## config.mk

```make
export PLATFORM = asap7
export DESIGN_NAME = polyphase_s2p
export DESIGN_NICKNAME = d
export VERILOG_FILES = /design/src/rtl/polyphase_s2p.sv
export SDC_FILE = /design/constraint.sdc
export NUM_CORES = 1
export LEC_CHECK = 0
export BUFFER_PORTS_ARGS = -buffer_cell BUFx4_ASAP7_75t_R
export CORE_UTILIZATION = 40
export CORNER = WC
export CTS_BUF_LIST = BUFx8_ASAP7_75t_R
export CTS_CLUSTER_DIAMETER = 30
export DETAILED_ROUTE_END_ITERATION = 7
export PLACE_DENSITY_LB_ADDON = 0.2
export SLEW_MARGIN = 30
export SYNTH_ARGS = -nofsm -noshare
export SYNTH_HDL_FRONTEND = slang
export SYNTH_SLANG_ARGS = --single-unit
```

## constraint.sdc

```tcl
# times in ps, capacitances in fF
create_clock -name clk_i -period 370 [get_ports clk_i]
set_input_delay 74 -clock clk_i [delete_from_list [all_inputs] [get_ports clk_i]]
set_output_delay 74 -clock clk_i [all_outputs]
set_load 5 [all_outputs]
```

## src/rtl/polyphase_s2p.sv

```systemverilog
// Serial-to-parallel polyphase splitter: groups PHASE_NUM valid samples, aligned to start_i, into one frame.
// Optional macro POLYPHASE_HOLD_EN keeps phases_o at the last frame between strobes instead of zeroing it.
module polyphase_s2p #(
  parameter int DATA_W    = 11,
  parameter int PHASE_NUM = 4,
  parameter int CNT_W     = $clog2(PHASE_NUM)
) (
  input  logic                          clk_i,
  input  logic                          rstn_i,
  input  logic                          start_i,
  input  logic                          valid_i,
  input  logic [DATA_W-1:0]             x_i,
  output logic                          frame_valid_o,
  output logic [PHASE_NUM*DATA_W-1:0]   phases_o,
  output logic                          sync_err_o
);

  typedef enum logic [0:0] {
    IDLE = 1'b0,
    RUN  = 1'b1
  } state_t;

  localparam logic [CNT_W-1:0] LAST_IDX = CNT_W'(PHASE_NUM - 1);

  state_t                              state_r;
  state_t                              state_nxt_s;
  logic [CNT_W-1:0]                    cnt_r;
  logic [CNT_W-1:0]                    cnt_nxt_s;
  logic [CNT_W-1:0]                    idx_s;
  logic [PHASE_NUM-2:0][DATA_W-1:0]    sh_r;
  logic                                accept_s;
  logic                                last_s;
  logic                                err_s;
  logic [PHASE_NUM*DATA_W-1:0]         frame_s;
  logic [PHASE_NUM*DATA_W-1:0]         phases_nxt_s;
  logic                                frame_valid_r;
  logic                                sync_err_r;
  logic [PHASE_NUM*DATA_W-1:0]         phases_r;

  // State register
  always_ff @(posedge clk_i or negedge rstn_i) begin
    if (!rstn_i) begin
      state_r <= IDLE;
    end else begin
      state_r <= state_nxt_s;
    end
  end

  // Next-state logic: start_i is the only way out of IDLE, and RUN is left only by reset
  always_comb begin
    state_nxt_s = state_r;
    case (state_r)
      IDLE: begin
        if (start_i) begin
          state_nxt_s = RUN;
        end else begin
          state_nxt_s = IDLE;
        end
      end
      RUN:     state_nxt_s = RUN;
      default: state_nxt_s = IDLE;
    endcase
  end

  // Sample acceptance, index, counter update and sync-error detection
  always_comb begin
    accept_s  = valid_i && (start_i || (state_r == RUN));
    idx_s     = start_i ? {CNT_W{1'b0}} : cnt_r;
    last_s    = accept_s && (idx_s == LAST_IDX);
    err_s     = start_i && (state_r == RUN) && (cnt_r != {CNT_W{1'b0}});
    cnt_nxt_s = cnt_r;
    if (accept_s) begin
      if (last_s) begin
        cnt_nxt_s = {CNT_W{1'b0}};
      end else begin
        cnt_nxt_s = idx_s + CNT_W'(1);
      end
    end else if (start_i) begin
      cnt_nxt_s = {CNT_W{1'b0}};
    end else begin
      cnt_nxt_s = cnt_r;
    end
  end

  // Output logic: phase 0 is the newest sample, the highest phase the oldest
  always_comb begin
    frame_s = '0;
    frame_s[0 +: DATA_W] = x_i;
    for (int k = 1; k < PHASE_NUM; k++) begin
      frame_s[k*DATA_W +: DATA_W] = sh_r[k-1];
    end
    if (last_s) begin
      phases_nxt_s = frame_s;
    end else begin
`ifdef POLYPHASE_HOLD_EN
      phases_nxt_s = phases_r;
`else
      phases_nxt_s = '0;
`endif
    end
  end

  // Counter and shift line
  always_ff @(posedge clk_i or negedge rstn_i) begin
    if (!rstn_i) begin
      cnt_r <= {CNT_W{1'b0}};
      sh_r  <= '0;
    end else begin
      cnt_r <= cnt_nxt_s;
      if (accept_s) begin
        sh_r[0] <= x_i;
        for (int k = 1; k < PHASE_NUM - 1; k++) begin
          sh_r[k] <= sh_r[k-1];
        end
      end
    end
  end

  // Registered outputs
  always_ff @(posedge clk_i or negedge rstn_i) begin
    if (!rstn_i) begin
      frame_valid_r <= 1'b0;
      sync_err_r    <= 1'b0;
      phases_r      <= '0;
    end else begin
      frame_valid_r <= last_s;
      sync_err_r    <= err_s;
      phases_r      <= phases_nxt_s;
    end
  end

  assign frame_valid_o = frame_valid_r;
  assign sync_err_o    = sync_err_r;
  assign phases_o      = phases_r;

endmodule

```

# Word level (Yosys, flattened, before mapping)
# Cells that the tools add are included.
[word_totals] reg_bits=82
[classes] add_sub_neg=1 n_eq_ne=1 mux=6 n_bitwise=1 n_reduce_logical=6
[ops] op="44-bit two-way mux" n=1
[ops] op="2-bit two-way mux" n=3
[ops] op="1-bit logical AND" n=4
[ops] op="2-bit by 1-bit adder with 2-bit output, second input constant" n=1
[ops] op="2-bit == test, second input constant" n=1
[ops] op="1-bit case mux with 2 select lines" n=1
[ops] op="2-bit nonzero test" n=1
[ops] op="1-bit logical OR" n=1
[ops] op="1-bit two-way mux" n=1
[ops] op="1-bit NOT" n=1

# Logic depth before layout (Yosys ltp)
# Gate-level depths: netlist of the first run.
[depth] ltp_word=5 ltp_mapped=6 depth_no_buf=4

# Worst setup path before layout of the first run
# Ideal clock, no wire load.
[synth_path] path_kind="reg2reg" startpoint="register state_r" endpoint="register phases_r[11], in the netlist phases_o[11]" arrival_time_ps=297.8 required_ps=336.8 slack_ps=39.0 path_stages_with_launch=6 n_path_buf=2 path_cell_list="DFFASRHQNx1 -> OR5x1 -> BUFx6f -> INVx8 -> BUFx12f -> AND2x4"
[synth_between] elab_chain_len=4
[synth_lines] element="start: declaration" line="25" source="state_t state_r;"
[synth_lines] element="start signal: assignment" line="45" source="state_r <= state_nxt_s;"
[synth_lines] element="1-bit logical OR" line="67" source="accept_s = valid_i && (start_i || (state_r == RUN));"
[synth_lines] element="1-bit logical AND" line="67"
[synth_lines] element="1-bit logical AND" line="69" source="last_s = accept_s && (idx_s == LAST_IDX);"
[synth_lines] element="44-bit two-way mux" line="92" source="if (last_s) begin"
[synth_lines] element="named net phases_nxt_s[11]" line="35" source="logic [PHASE_NUM*DATA_W-1:0] phases_nxt_s;"
[synth_lines] element="end signal: assignment" line="128" source="phases_r <= phases_nxt_s;"
[synth_lines] element="end: declaration" line="38" source="logic [PHASE_NUM*DATA_W-1:0] phases_r;"
# The timed path passes the listed nets, and every way through them passes these cells.
# A chain may end at the register's enable or synchronous reset.

# Worst setup path after layout of the first run
[layout_path] startpoint="register state_r" endpoint="register phases_r[8], in the netlist phases_o[8]"
# The elaborated chain is that of the path after synthesis.

==> results.json, run 1 <==
{
  "status": "finished clean",
  "grt_max_degree": 44,
  "vias_per_cell": 5.733,
  "min_period_ps": 353.6,
  "cts-root-buf": "BUFx8",
  "slew_viol_final": 0,
  "portBuffers": 60,
  "crit_chain": "OR5x1 > INVx8 > AND2x4",
  "cp.buffers_inverters": 1,
  "tritoncts": "done",
  "cp_top_family": "simple AND/OR/NAND/NOR gates",
  "wl_per_cell_um": 1.605,
  "ant_nets": 0,
  "die_y_um": 13.12,
  "rows": 40,
  "via_count": 2987,
  "gp_congestion": 0.5088,
  "clkSinkCount": 82,
  "finalHoldViolCount": 0,
  "fin_nets": 451,
  "synth_cell_types": 19,
  "dr.first_iter.drc_count": 81,
  "dp_hpwl_um": 603.4,
  "leakage_nw": 722.0,
  "grt_first_pass_wirelength_mm": 1.409,
  "critPathLaunchType": "flop",
  "drt_first_pass_iters": 4,
  "crit_fanout": 23,
  "rr_worst_depth": 3,
  "end_kind": "flop",
  "synth_warnings": 1,
  "netlist_area_sq_um": 49.49,
  "seq_area_frac_synth": 0.6282,
  "fin_worst_skew_ps": 4.381,
  "drive_gt1_frac": 0.3447,
  "num-fill-cells": 626,
  "grt-ovfl-total": 0,
  "io_pins": 61,
  "grtUsageTotal": 0.06268,
  "max_clock_freq_mhz": 2828,
  "clock_latency_ps": 76,
  "multi_input_area_sq_um": 13.50,
  "synth_seq_cells": 82,
  "diodes": 0,
  "cp_slowest_cell": "OR5x1",
  "drc": 0,
  "max_stage_delay_ps": 124,
  "cts_resized": 0,
  "postCtsSetupBuffers": 0,
  "cts_buffers": 9,
  "r2r-end": "phases_o[8]$_DFF_PN0_",
  "first_global_vias": 2913,
  "slew_headroom": 0.5466,
  "ctsHoldBuffers": 0,
  "drv_cap": 0,
  "peakVddDrop_v": 0.002709,
  "dieWidth_um": 13.12,
  "p_per_area_nw_per_um2": 5611,
  "critical_path_class": "reg2reg",
  "rsz0062_at_grt": "no",
  "totalWireLength_um": 836,
  "clockBufferDepth": 2,
  "worstPathRequired_ps": 417,
  "regToRegStartpoint": "state_r$_DFF_PN0_",
  "core_area_sq_um": 119.6,
  "clkTransAtPathRegs_ps": 25,
  "areaGrowthSynthToFinish_pct": 27.67,
  "hold_path.class": "in2async",
  "synthCells": 287,
  "h-tree-depth": 3,
  "start_util": 0.4139,
  "die-area_sq_um": 172.2,
  "setup_tns_ps": 0,
  "final_util": 0.5284,
  "cp.arrival_ps": 401,
  "tightest_slew_ps": 145.1,
  "seq_area_sq_um": 31.08,
  "setup_viol": 0,
  "r2r_slack_ps": 16,
  "avgSynthCellArea_sq_um": 0.1724,
  "fin_crit_sh": 0.9555
}
how the worst max path moves through the flow:
stage | cells after the start | from | endpoint | slack (ps)
6_report | 3 | state_r$_DFF_PN0_ | phases_o[8]$_DFF_PN0_ | 16
3_3_place_gp | 5 | valid_i | phases_o[0]$_DFF_PN0_ | 6
4_1_cts | 3 | state_r$_DFF_PN0_ | phases_o[20]$_DFF_PN0_ | 19
2_1_floorplan | 5 | state_r$_DFF_PN0_ | phases_o[11]$_DFF_PN0_ | 39
3_5_place_dp | 5 | valid_i | phases_o[1]$_DFF_PN0_ | 2
5_1_grt | 3 | state_r$_DFF_PN0_ | phases_o[20]$_DFF_PN0_ | 10
per-layer routing:
layer  routed length [um]  GRT usage  vias to the layer above  share of wire
M1                      -          -                     1110              -
M2                    306     0.1357                     1663           0.37
M3                    429     0.1244                      170           0.51
M4                     66    0.01989                       44          0.079
M5                     34    0.02866                        0          0.041
M6                      0          0                        0              0
M7                      0          0                        -              0
sequential cells by signal, summed over array words and instances (netlist names):
register       count
cnt_r              2
frame_s           33
frame_valid_o      1
phases_o          44
state_r            1
sync_err_o         1
kinds of logic (layout without fill, tap and decap cells):
| family | count (synthesis) | after routing | share of synthesized area |
|---|---|---|---|
| other cells | 1 | 82 | 0.0008839 |
| compound gates | 72 | 72 | 0.1606 |
| buf+inv | 82 | 155 | 0.09841 |
| simple gates | 50 | 50 | 0.1120 |
| flops | 82 | 82 | 0.6282 |
layout by cell type (no fill, tap or decap):
master and count:
DFFASRHQNx1 82, TIEHIx1 82, INVx1 61, BUFx4 60, OA211x2 34, NOR2x1 24, AOI21x1 22, AND2x4 19
AO21x1 14, BUFx8 10, BUFx2 9, BUFx6f 4, INVx2 3, INVx3 3, AND2x2 3, BUFx3 3
OA21x2 1, OR5x1 1, INVx8 1, OR3x1 1, AND5x1 1, NAND2x1 1, AO21x2 1, INVx4 1
final cells by class:
| class | count | share of cell area |
|---|---|---|
| sequential | 82 | 0.4920 |
| multi-input combinational | 122 | 0.2137 |
| timing repair buffer | 76 | 0.1207 |
| tie | 82 | 0.05677 |
| inverter | 63 | 0.04593 |
| tap | 80 | 0.03693 |
| clock buffer | 10 | 0.02769 |
| clock inverter | 6 | 0.006231 |
metrics by stage:
step / instance area (sq um) / total power, mW / hold slack [ps] / std cells / setup slack (ps)
after floorplan: 53.03 / 0.1966 / 45.75 / 368 / 38.99
final: 63.18 / 0.3545 / 11.84 / 521 / 16.45
after global routing: 63.18 / 0.3668 / 9.742 / 521 / 10.21
after global placement: 61.03 / 0.2108 / 87.01 / 505 / 6.050
after detailed placement: 61.03 / 0.2112 / 87.80 / 505 / 2.228
after CTS: 63.18 / 0.3566 / 11.14 / 521 / 19.07
synth_stat cells (all sizes together):
cell	number	share of area
OR5	1	0.0024
OR3	1	0.0018
INV	63	0.058
AND5	1	0.0024
DFFASRHQN	82	0.63
NOR2	24	0.042
OA211	34	0.080
AO21	15	0.027
AND2	22	0.061
OA21	1	0.0021
AOI21	22	0.052
TIEHI	1	0.00088
BUF	19	0.040
NAND2	1	0.0018
power by group:
| group | internal, mW | total, mW | switching (mW) |
|---|---|---|---|
| Sequential | 0.152 | 0.161 | 0.00881 |
| Clock | 0.0759 | 0.147 | 0.0709 |
| Combinational | 0.0193 | 0.0465 | 0.0267 |
(Power assumes the default switching activity.)
==> run 2: changes to the inputs <==
Settings changed: ABC_AREA from default to 1, CORE_UTILIZATION 40 to 59.
==> run 2 against run 1 <==
Compared with the run above:
- synthesized cell count increased by 1.7%
- via count decreased by 5.3%
- routed wire length decreased by 12%
- critical endpoint is now phases_o[25]$_DFF_PN0_
- highest routed layer unchanged
==> results.json, run 2 <==
{
  "cts_resized": 0,
  "postCtsSetupBuffers": 0,
  "ctsHoldBuffers": 0,
  "clkTransAtPathRegs_ps": 25,
  "p_per_area_nw_per_um2": 5428,
  "end_kind": "flop",
  "diodes": 0,
  "cp.arrival_ps": 366,
  "slew_headroom": 0.5739,
  "wl_m3_um": 388,
  "totalWireLength_um": 733,
  "areaGrowthSynthToFinish_pct": 24.68,
  "critical_path_class": "reg2reg",
  "die_y_um": 11.51,
  "min_period_ps": 323.0,
  "fin_nets": 459,
  "slew_viol_final": 0,
  "wl_m2_um": 241,
  "place_worst_setup_slack_ps": 36.16,
  "tightest_slew_ps": 136.3,
  "rr_worst_depth": 4,
  "io_pins": 61,
  "status": "finished clean",
  "drv_cap": 0,
  "grt_first_pass_wirelength_mm": 1.269,
  "rows": 34,
  "wl_per_cell_um": 1.418,
  "crit_path_end": "phases_o[25]$_DFF_PN0_",
  "peakVddDrop_v": 0.002566,
  "largest_register_ffs": 44,
  "die-area_sq_um": 132.4,
  "max_clock_freq_mhz": 3096,
  "seq_area_frac_synth": 0.5827,
  "crit_fanout": 12,
  "dp_hpwl_um": 574.7,
  "synthCells": 292,
  "yosys_most_used_dff": "DFFASRHQNx1",
  "regToRegStartpoint": "cnt_r[0]$_DFF_PN0_",
  "worstPathRequired_ps": 413,
  "core_area_sq_um": 86.75,
  "grt_max_degree": 38,
  "gp_congestion": 0.5550,
  "synth_top_area_share": 0.5827,
  "final_cells": 517,
  "synth_seq_cells": 82,
  "wl_m4_um": 70,
  "fin_crit_sh": 0.8730,
  "ant_nets": 0,
  "setup_viol": 0,
  "synth_area_leaders": "DFFASRHQNx1 58%, NOR3x1 10%, OAI21x1 7.4%",
  "cts-root-buf": "BUFx8",
  "leakage_nw": 664.6,
  "yosys.area.top_type": "DFFASRHQNx1",
  "fin_worst_skew_ps": 4.151,
  "r2r_slack_ps": 47,
  "first_global_vias": 2819,
  "worst_slack_ps": 46.99,
  "critPathLaunchType": "flop",
  "cp-startpoint": "cnt_r[0]$_DFF_PN0_",
  "drive_gt1_frac": 0.2428,
  "finalHoldViolCount": 0,
  "clkSinkCount": 82,
  "hold_path.class": "in2async",
  "portBuffers": 60,
  "cts_buffers": 9,
  "drc": 0,
  "dr.first_iter.drc_count": 50,
  "avgSynthCellArea_sq_um": 0.1827,
  "setup_tns_ps": 0,
  "async_reset_ff_frac": 1.000,
  "ys_top_cells_by_count": "82 x DFFASRHQNx1, 71 x INVx1, 34 x NAND2x1, 34 x NOR3x1, 34 x OAI21x1",
  "via_count": 2829,
  "yosysMostFrequentCell": "DFFASRHQNx1",
  "netlist_area_sq_um": 53.35,
  "synth_warnings": 1,
  "drt_first_pass_iters": 2,
  "dieWidth_um": 11.51,
  "h-tree-depth": 3,
  "clockBufferDepth": 2,
  "synth_cell_types": 16,
  "tritoncts": "done",
  "rsz0062_at_grt": "no",
  "start_util": 0.6150,
  "most-common-layout-cells": "82 x DFFASRHQNx1, 82 x TIEHIx1, 71 x INVx1",
  "grt-ovfl-total": 0,
  "dp_cells": 501,
  "grtUsageTotal": 0.07310,
  "vias_per_cell": 5.472,
  "clock_latency_ps": 75,
  "r2r-end": "phases_o[25]$_DFF_PN0_"
}
run 2: cell types whose count changed after synthesis, sizes merged, moves of 8 or more:
| cell | change |
|---|---|
| NOR2 | -20 |
| NOR3 | +44 |
| OAI21 | +34 |
| AO21 | -15 |
| AOI21 | -20 |
| OA211 | -34 |
| AND2 | -22 |
| INV | +8 |
| NAND2 | +34 |
run 2: cell families (layout without fill, tap and decap cells):
| logic type | after synthesis | count (layout) | share of synthesized area |
|---|---|---|---|
| xor+xnor | 1 | 1 | 0.003006 |
| other cells | 1 | 82 | 0.0008199 |
| buf+inv | 88 | 164 | 0.1052 |
| compound gates | 37 | 37 | 0.08199 |
| flops | 82 | 82 | 0.5827 |
| simple gates | 83 | 83 | 0.2263 |
run 2: metal layers:
metal | vias up | part of all wire | track usage
M1 | 1084 | - | -
M2 | 1543 | 0.33 | 0.1490
M3 | 158 | 0.53 | 0.1541
M4 | 44 | 0.095 | 0.02779
M5 | 0 | 0.045 | 0.02875
M6 | 0 | 0 | 0
M7 | - | 0 | 0
run 2: layout make-up:
cell class / count / area [sq um]
Sequential cell: 82 / 31.08
Fill cell: 428 / 20.24
Multi-Input combinational cell: 121 / 16.61
Timing Repair Buffer: 77 / 7.902
Tie cell: 82 / 3.587
Inverter: 71 / 3.106
Tap cell: 68 / 1.983
Clock buffer: 10 / 1.750
Clock inverter: 6 / 0.4957
run 2: worst min path at each step:
stage | startpoint | depth (start not counted) | endpoint | slack (ps)
2_1_floorplan | rstn_i | 0 | cnt_r[0]$_DFF_PN0_ | 46
3_3_place_gp | frame_s[40]$_DFFE_PN0P_ | 1 | frame_s[40]$_DFFE_PN0P_ | 88
3_5_place_dp | frame_s[43]$_DFFE_PN0P_ | 1 | frame_s[43]$_DFFE_PN0P_ | 88
4_1_cts | rstn_i | 1 | phases_o[0]$_DFF_PN0_ | 20
5_1_grt | rstn_i | 1 | phases_o[0]$_DFF_PN0_ | 18
6_report | rstn_i | 1 | phases_o[0]$_DFF_PN0_ | 18
run 2: critical path, stage by stage (launching register included):
cell         delay (ps)
DFFASRHQNx1         112
NOR2x2               35
NAND2x2              47
BUFx5                72
NOR3x1               22
run 2: power breakdown:
part	internal, mW	switching [mW]	leakage [nW]	total, mW
registers	0.147	0.0119	167	0.160
logic	0.0160	0.0343	457	0.0508
clock network	0.0777	0.0729	40.8	0.151
total	0.241	0.119	665	0.361
run 2: per-stage QoR:
stage          utilization  hold WS, ps  total power, mW  cell area [sq um]
6_report            0.7667        17.92           0.3610              66.51
5_1_grt             0.7667        17.70           0.3718              66.51
4_1_cts             0.7667        20.24           0.3623              66.51
3_5_place_dp        0.7408        88.11           0.2136              64.27
3_3_place_gp        0.7408        87.58           0.2127              64.27
2_1_floorplan            -        45.75           0.2006              56.89
==> run 3: changes to the inputs <==
Clock period 370 ps to 325 ps, I/O delays scaled along.
==> run 3 against run 2 <==
Compared with the run above:
- global-route usage grew 0.29 points
- critical path depth increased by 1
- flip-flop and latch count is the same
- core utilization rose by 0.92 points
- sequential share of layout area is 0.56 points lower
- clock-buffer cell count unchanged
- hold slack got worse by 8.5 ps
- combinational power rose by 20%
- sequential power is 14% higher
- power up 12%
- routed wire length increased by 4.9%
- largest cell class unchanged
- largest power group unchanged
- highest routed layer unchanged
==> results.json, run 3 (same netlist as run 2, synthesis figures left out) <==
{
  "wl_m3_um": 422,
  "portBuffers": 60,
  "most-common-layout-cells": "82 x DFFASRHQNx1, 82 x TIEHIx1, 73 x INVx1",
  "cts_buffers": 9,
  "drc": 0,
  "finalHoldViolCount": 0,
  "gp_congestion": 0.5478,
  "worstPathRequired_ps": 365,
  "fin_crit_sh": 0.9906,
  "critical_path_class": "reg2reg",
  "rsz0062_at_grt": "yes",
  "start_util": 0.6150,
  "largest_register_ffs": 44,
  "max_stage_delay_ps": 100,
  "end_kind": "flop",
  "drive_gt1_frac": 0.2450,
  "status": "finished clean",
  "h-tree-depth": 3,
  "cp.buffers_inverters": 2,
  "diodes": 0,
  "fin_worst_skew_ps": 5.064,
  "critPathLaunchType": "flop",
  "wl_m4_um": 68,
  "vias_per_cell": 5.489,
  "path_common_cell": "OAI21x1",
  "crit_chain": "INVx1 > OAI21x1 > BUFx5 > NAND2x1 > OAI21x1",
  "core_area_sq_um": 86.75,
  "grt-ovfl-total": 0,
  "crit_fanout": 15,
  "slew_viol_final": 0,
  "wl_m2_um": 242,
  "ant_nets": 0,
  "tightest_slew_ps": 134.8,
  "clkTransAtPathRegs_ps": 24,
  "totalWireLength_um": 769,
  "totalPowerFinal_uw": 403.0,
  "cp_slowest_cell": "DFFASRHQNx1",
  "cts-root-buf": "BUFx8",
  "wl_per_cell_um": 1.476,
  "die_y_um": 11.51,
  "die-area_sq_um": 132.4,
  "areaGrowthSynthToFinish_pct": 26.18,
  "first_global_vias": 2819,
  "via_count": 2860,
  "max_clock_freq_mhz": 3106,
  "grt_max_degree": 38,
  "rows": 34,
  "min_period_ps": 321.9,
  "dieWidth_um": 11.51,
  "grtUsageTotal": 0.07603,
  "final_util": 0.7760,
  "slew_headroom": 0.5786,
  "io_pins": 61,
  "fin_nets": 464,
  "placed_cell_area_sq_um": 64.88,
  "postCtsSetupBuffers": 0,
  "dp_hpwl_um": 591.7,
  "tritoncts": "done",
  "clockBufferDepth": 2,
  "clkSinkCount": 82,
  "clock_latency_ps": 76,
  "grt_first_pass_wirelength_mm": 1.300,
  "p_per_area_nw_per_um2": 5987,
  "num-fill-cells": 404,
  "hold_path.class": "in2async",
  "drv_cap": 0,
  "dr.first_iter.drc_count": 83,
  "cp_top_family": "flip-flops",
  "drt_first_pass_iters": 3,
  "cp.arrival_ps": 362,
  "peakVddDrop_v": 0.002904,
  "setup_viol": 0,
  "final_cell_area_sq_um": 67.32,
  "leakage_nw": 683.4
}
==> run 3: cell types whose count changed in the layout (fill, tap and decap cells not counted), sizes merged <==
cell | before | now
BUF | 87 | 92
INV | 77 | 76
==> run 3: layout make-up <==
type	instances	area [sq um]	share of cell area
clock buffer	10	1.750	0.02599
clock inverter	5	0.2770	0.004115
inverter	71	3.106	0.04613
multi-input combinational	121	16.61	0.2467
sequential	82	31.08	0.4618
tap	68	1.983	0.02946
tie	82	3.587	0.05328
timing repair buffer	82	8.923	0.1326
==> run 3: timing repair <==
item,4_1_cts,5_1_grt
resized for setup,0,8
hold buffers,0,0
setup endpoints to repair,0,25
==> run 3: path summary, 6_finish.rpt <==
check                      slack [ps]                       to  depth (start not counted)                    start
max in group asynchronous         196   phases_o[30]$_DFF_PN0_                          2                   rstn_i
setup / recovery                    3  frame_s[23]$_DFFE_PN0P_                          5        state_r$_DFF_PN0_
min in group clk_i                 34  frame_s[11]$_DFFE_PN0P_                          3                   x_i[0]
setup reg to reg                    3  frame_s[23]$_DFFE_PN0P_                          5        state_r$_DFF_PN0_
hold / removal                      9       cnt_r[0]$_DFF_PN0_                          1                   rstn_i
hold reg to reg                    89  frame_s[37]$_DFFE_PN0P_                          1  frame_s[37]$_DFFE_PN0P_
==> run 3: report_power, final <==
part / internal (mW) / leakage (nW) / switching, mW
combinational: 0.0204 / 481 / 0.0399
sequential: 0.168 / 167 / 0.0137
clock: 0.0846 / 36.2 / 0.0757
==> run 3: through the flow <==
stage          setup TNS (ps)  std cells  worst slack [ps]  hold WS, ps
3_5_place_dp                0        505             12.57        86.78
5_1_grt                -50.16        521            -10.98        13.28
4_1_cts                     0        520             1.687        14.40
6_report                    0        521             3.063        9.403
2_1_floorplan               0        373             1.978        36.75
3_3_place_gp                0        505             19.25        85.88
==> run 3: metal layers <==
| layer | track usage | vias to the layer above | part of all wire |
|---|---|---|---|
| M7 | 0 | - | 0 |
| M6 | 0 | 0 | 0 |
| M5 | 0.03277 | 0 | 0.047 |
| M4 | 0.02660 | 42 | 0.088 |
| M3 | 0.1609 | 144 | 0.55 |
| M2 | 0.1537 | 1578 | 0.31 |
| M1 | - | 1096 | - |
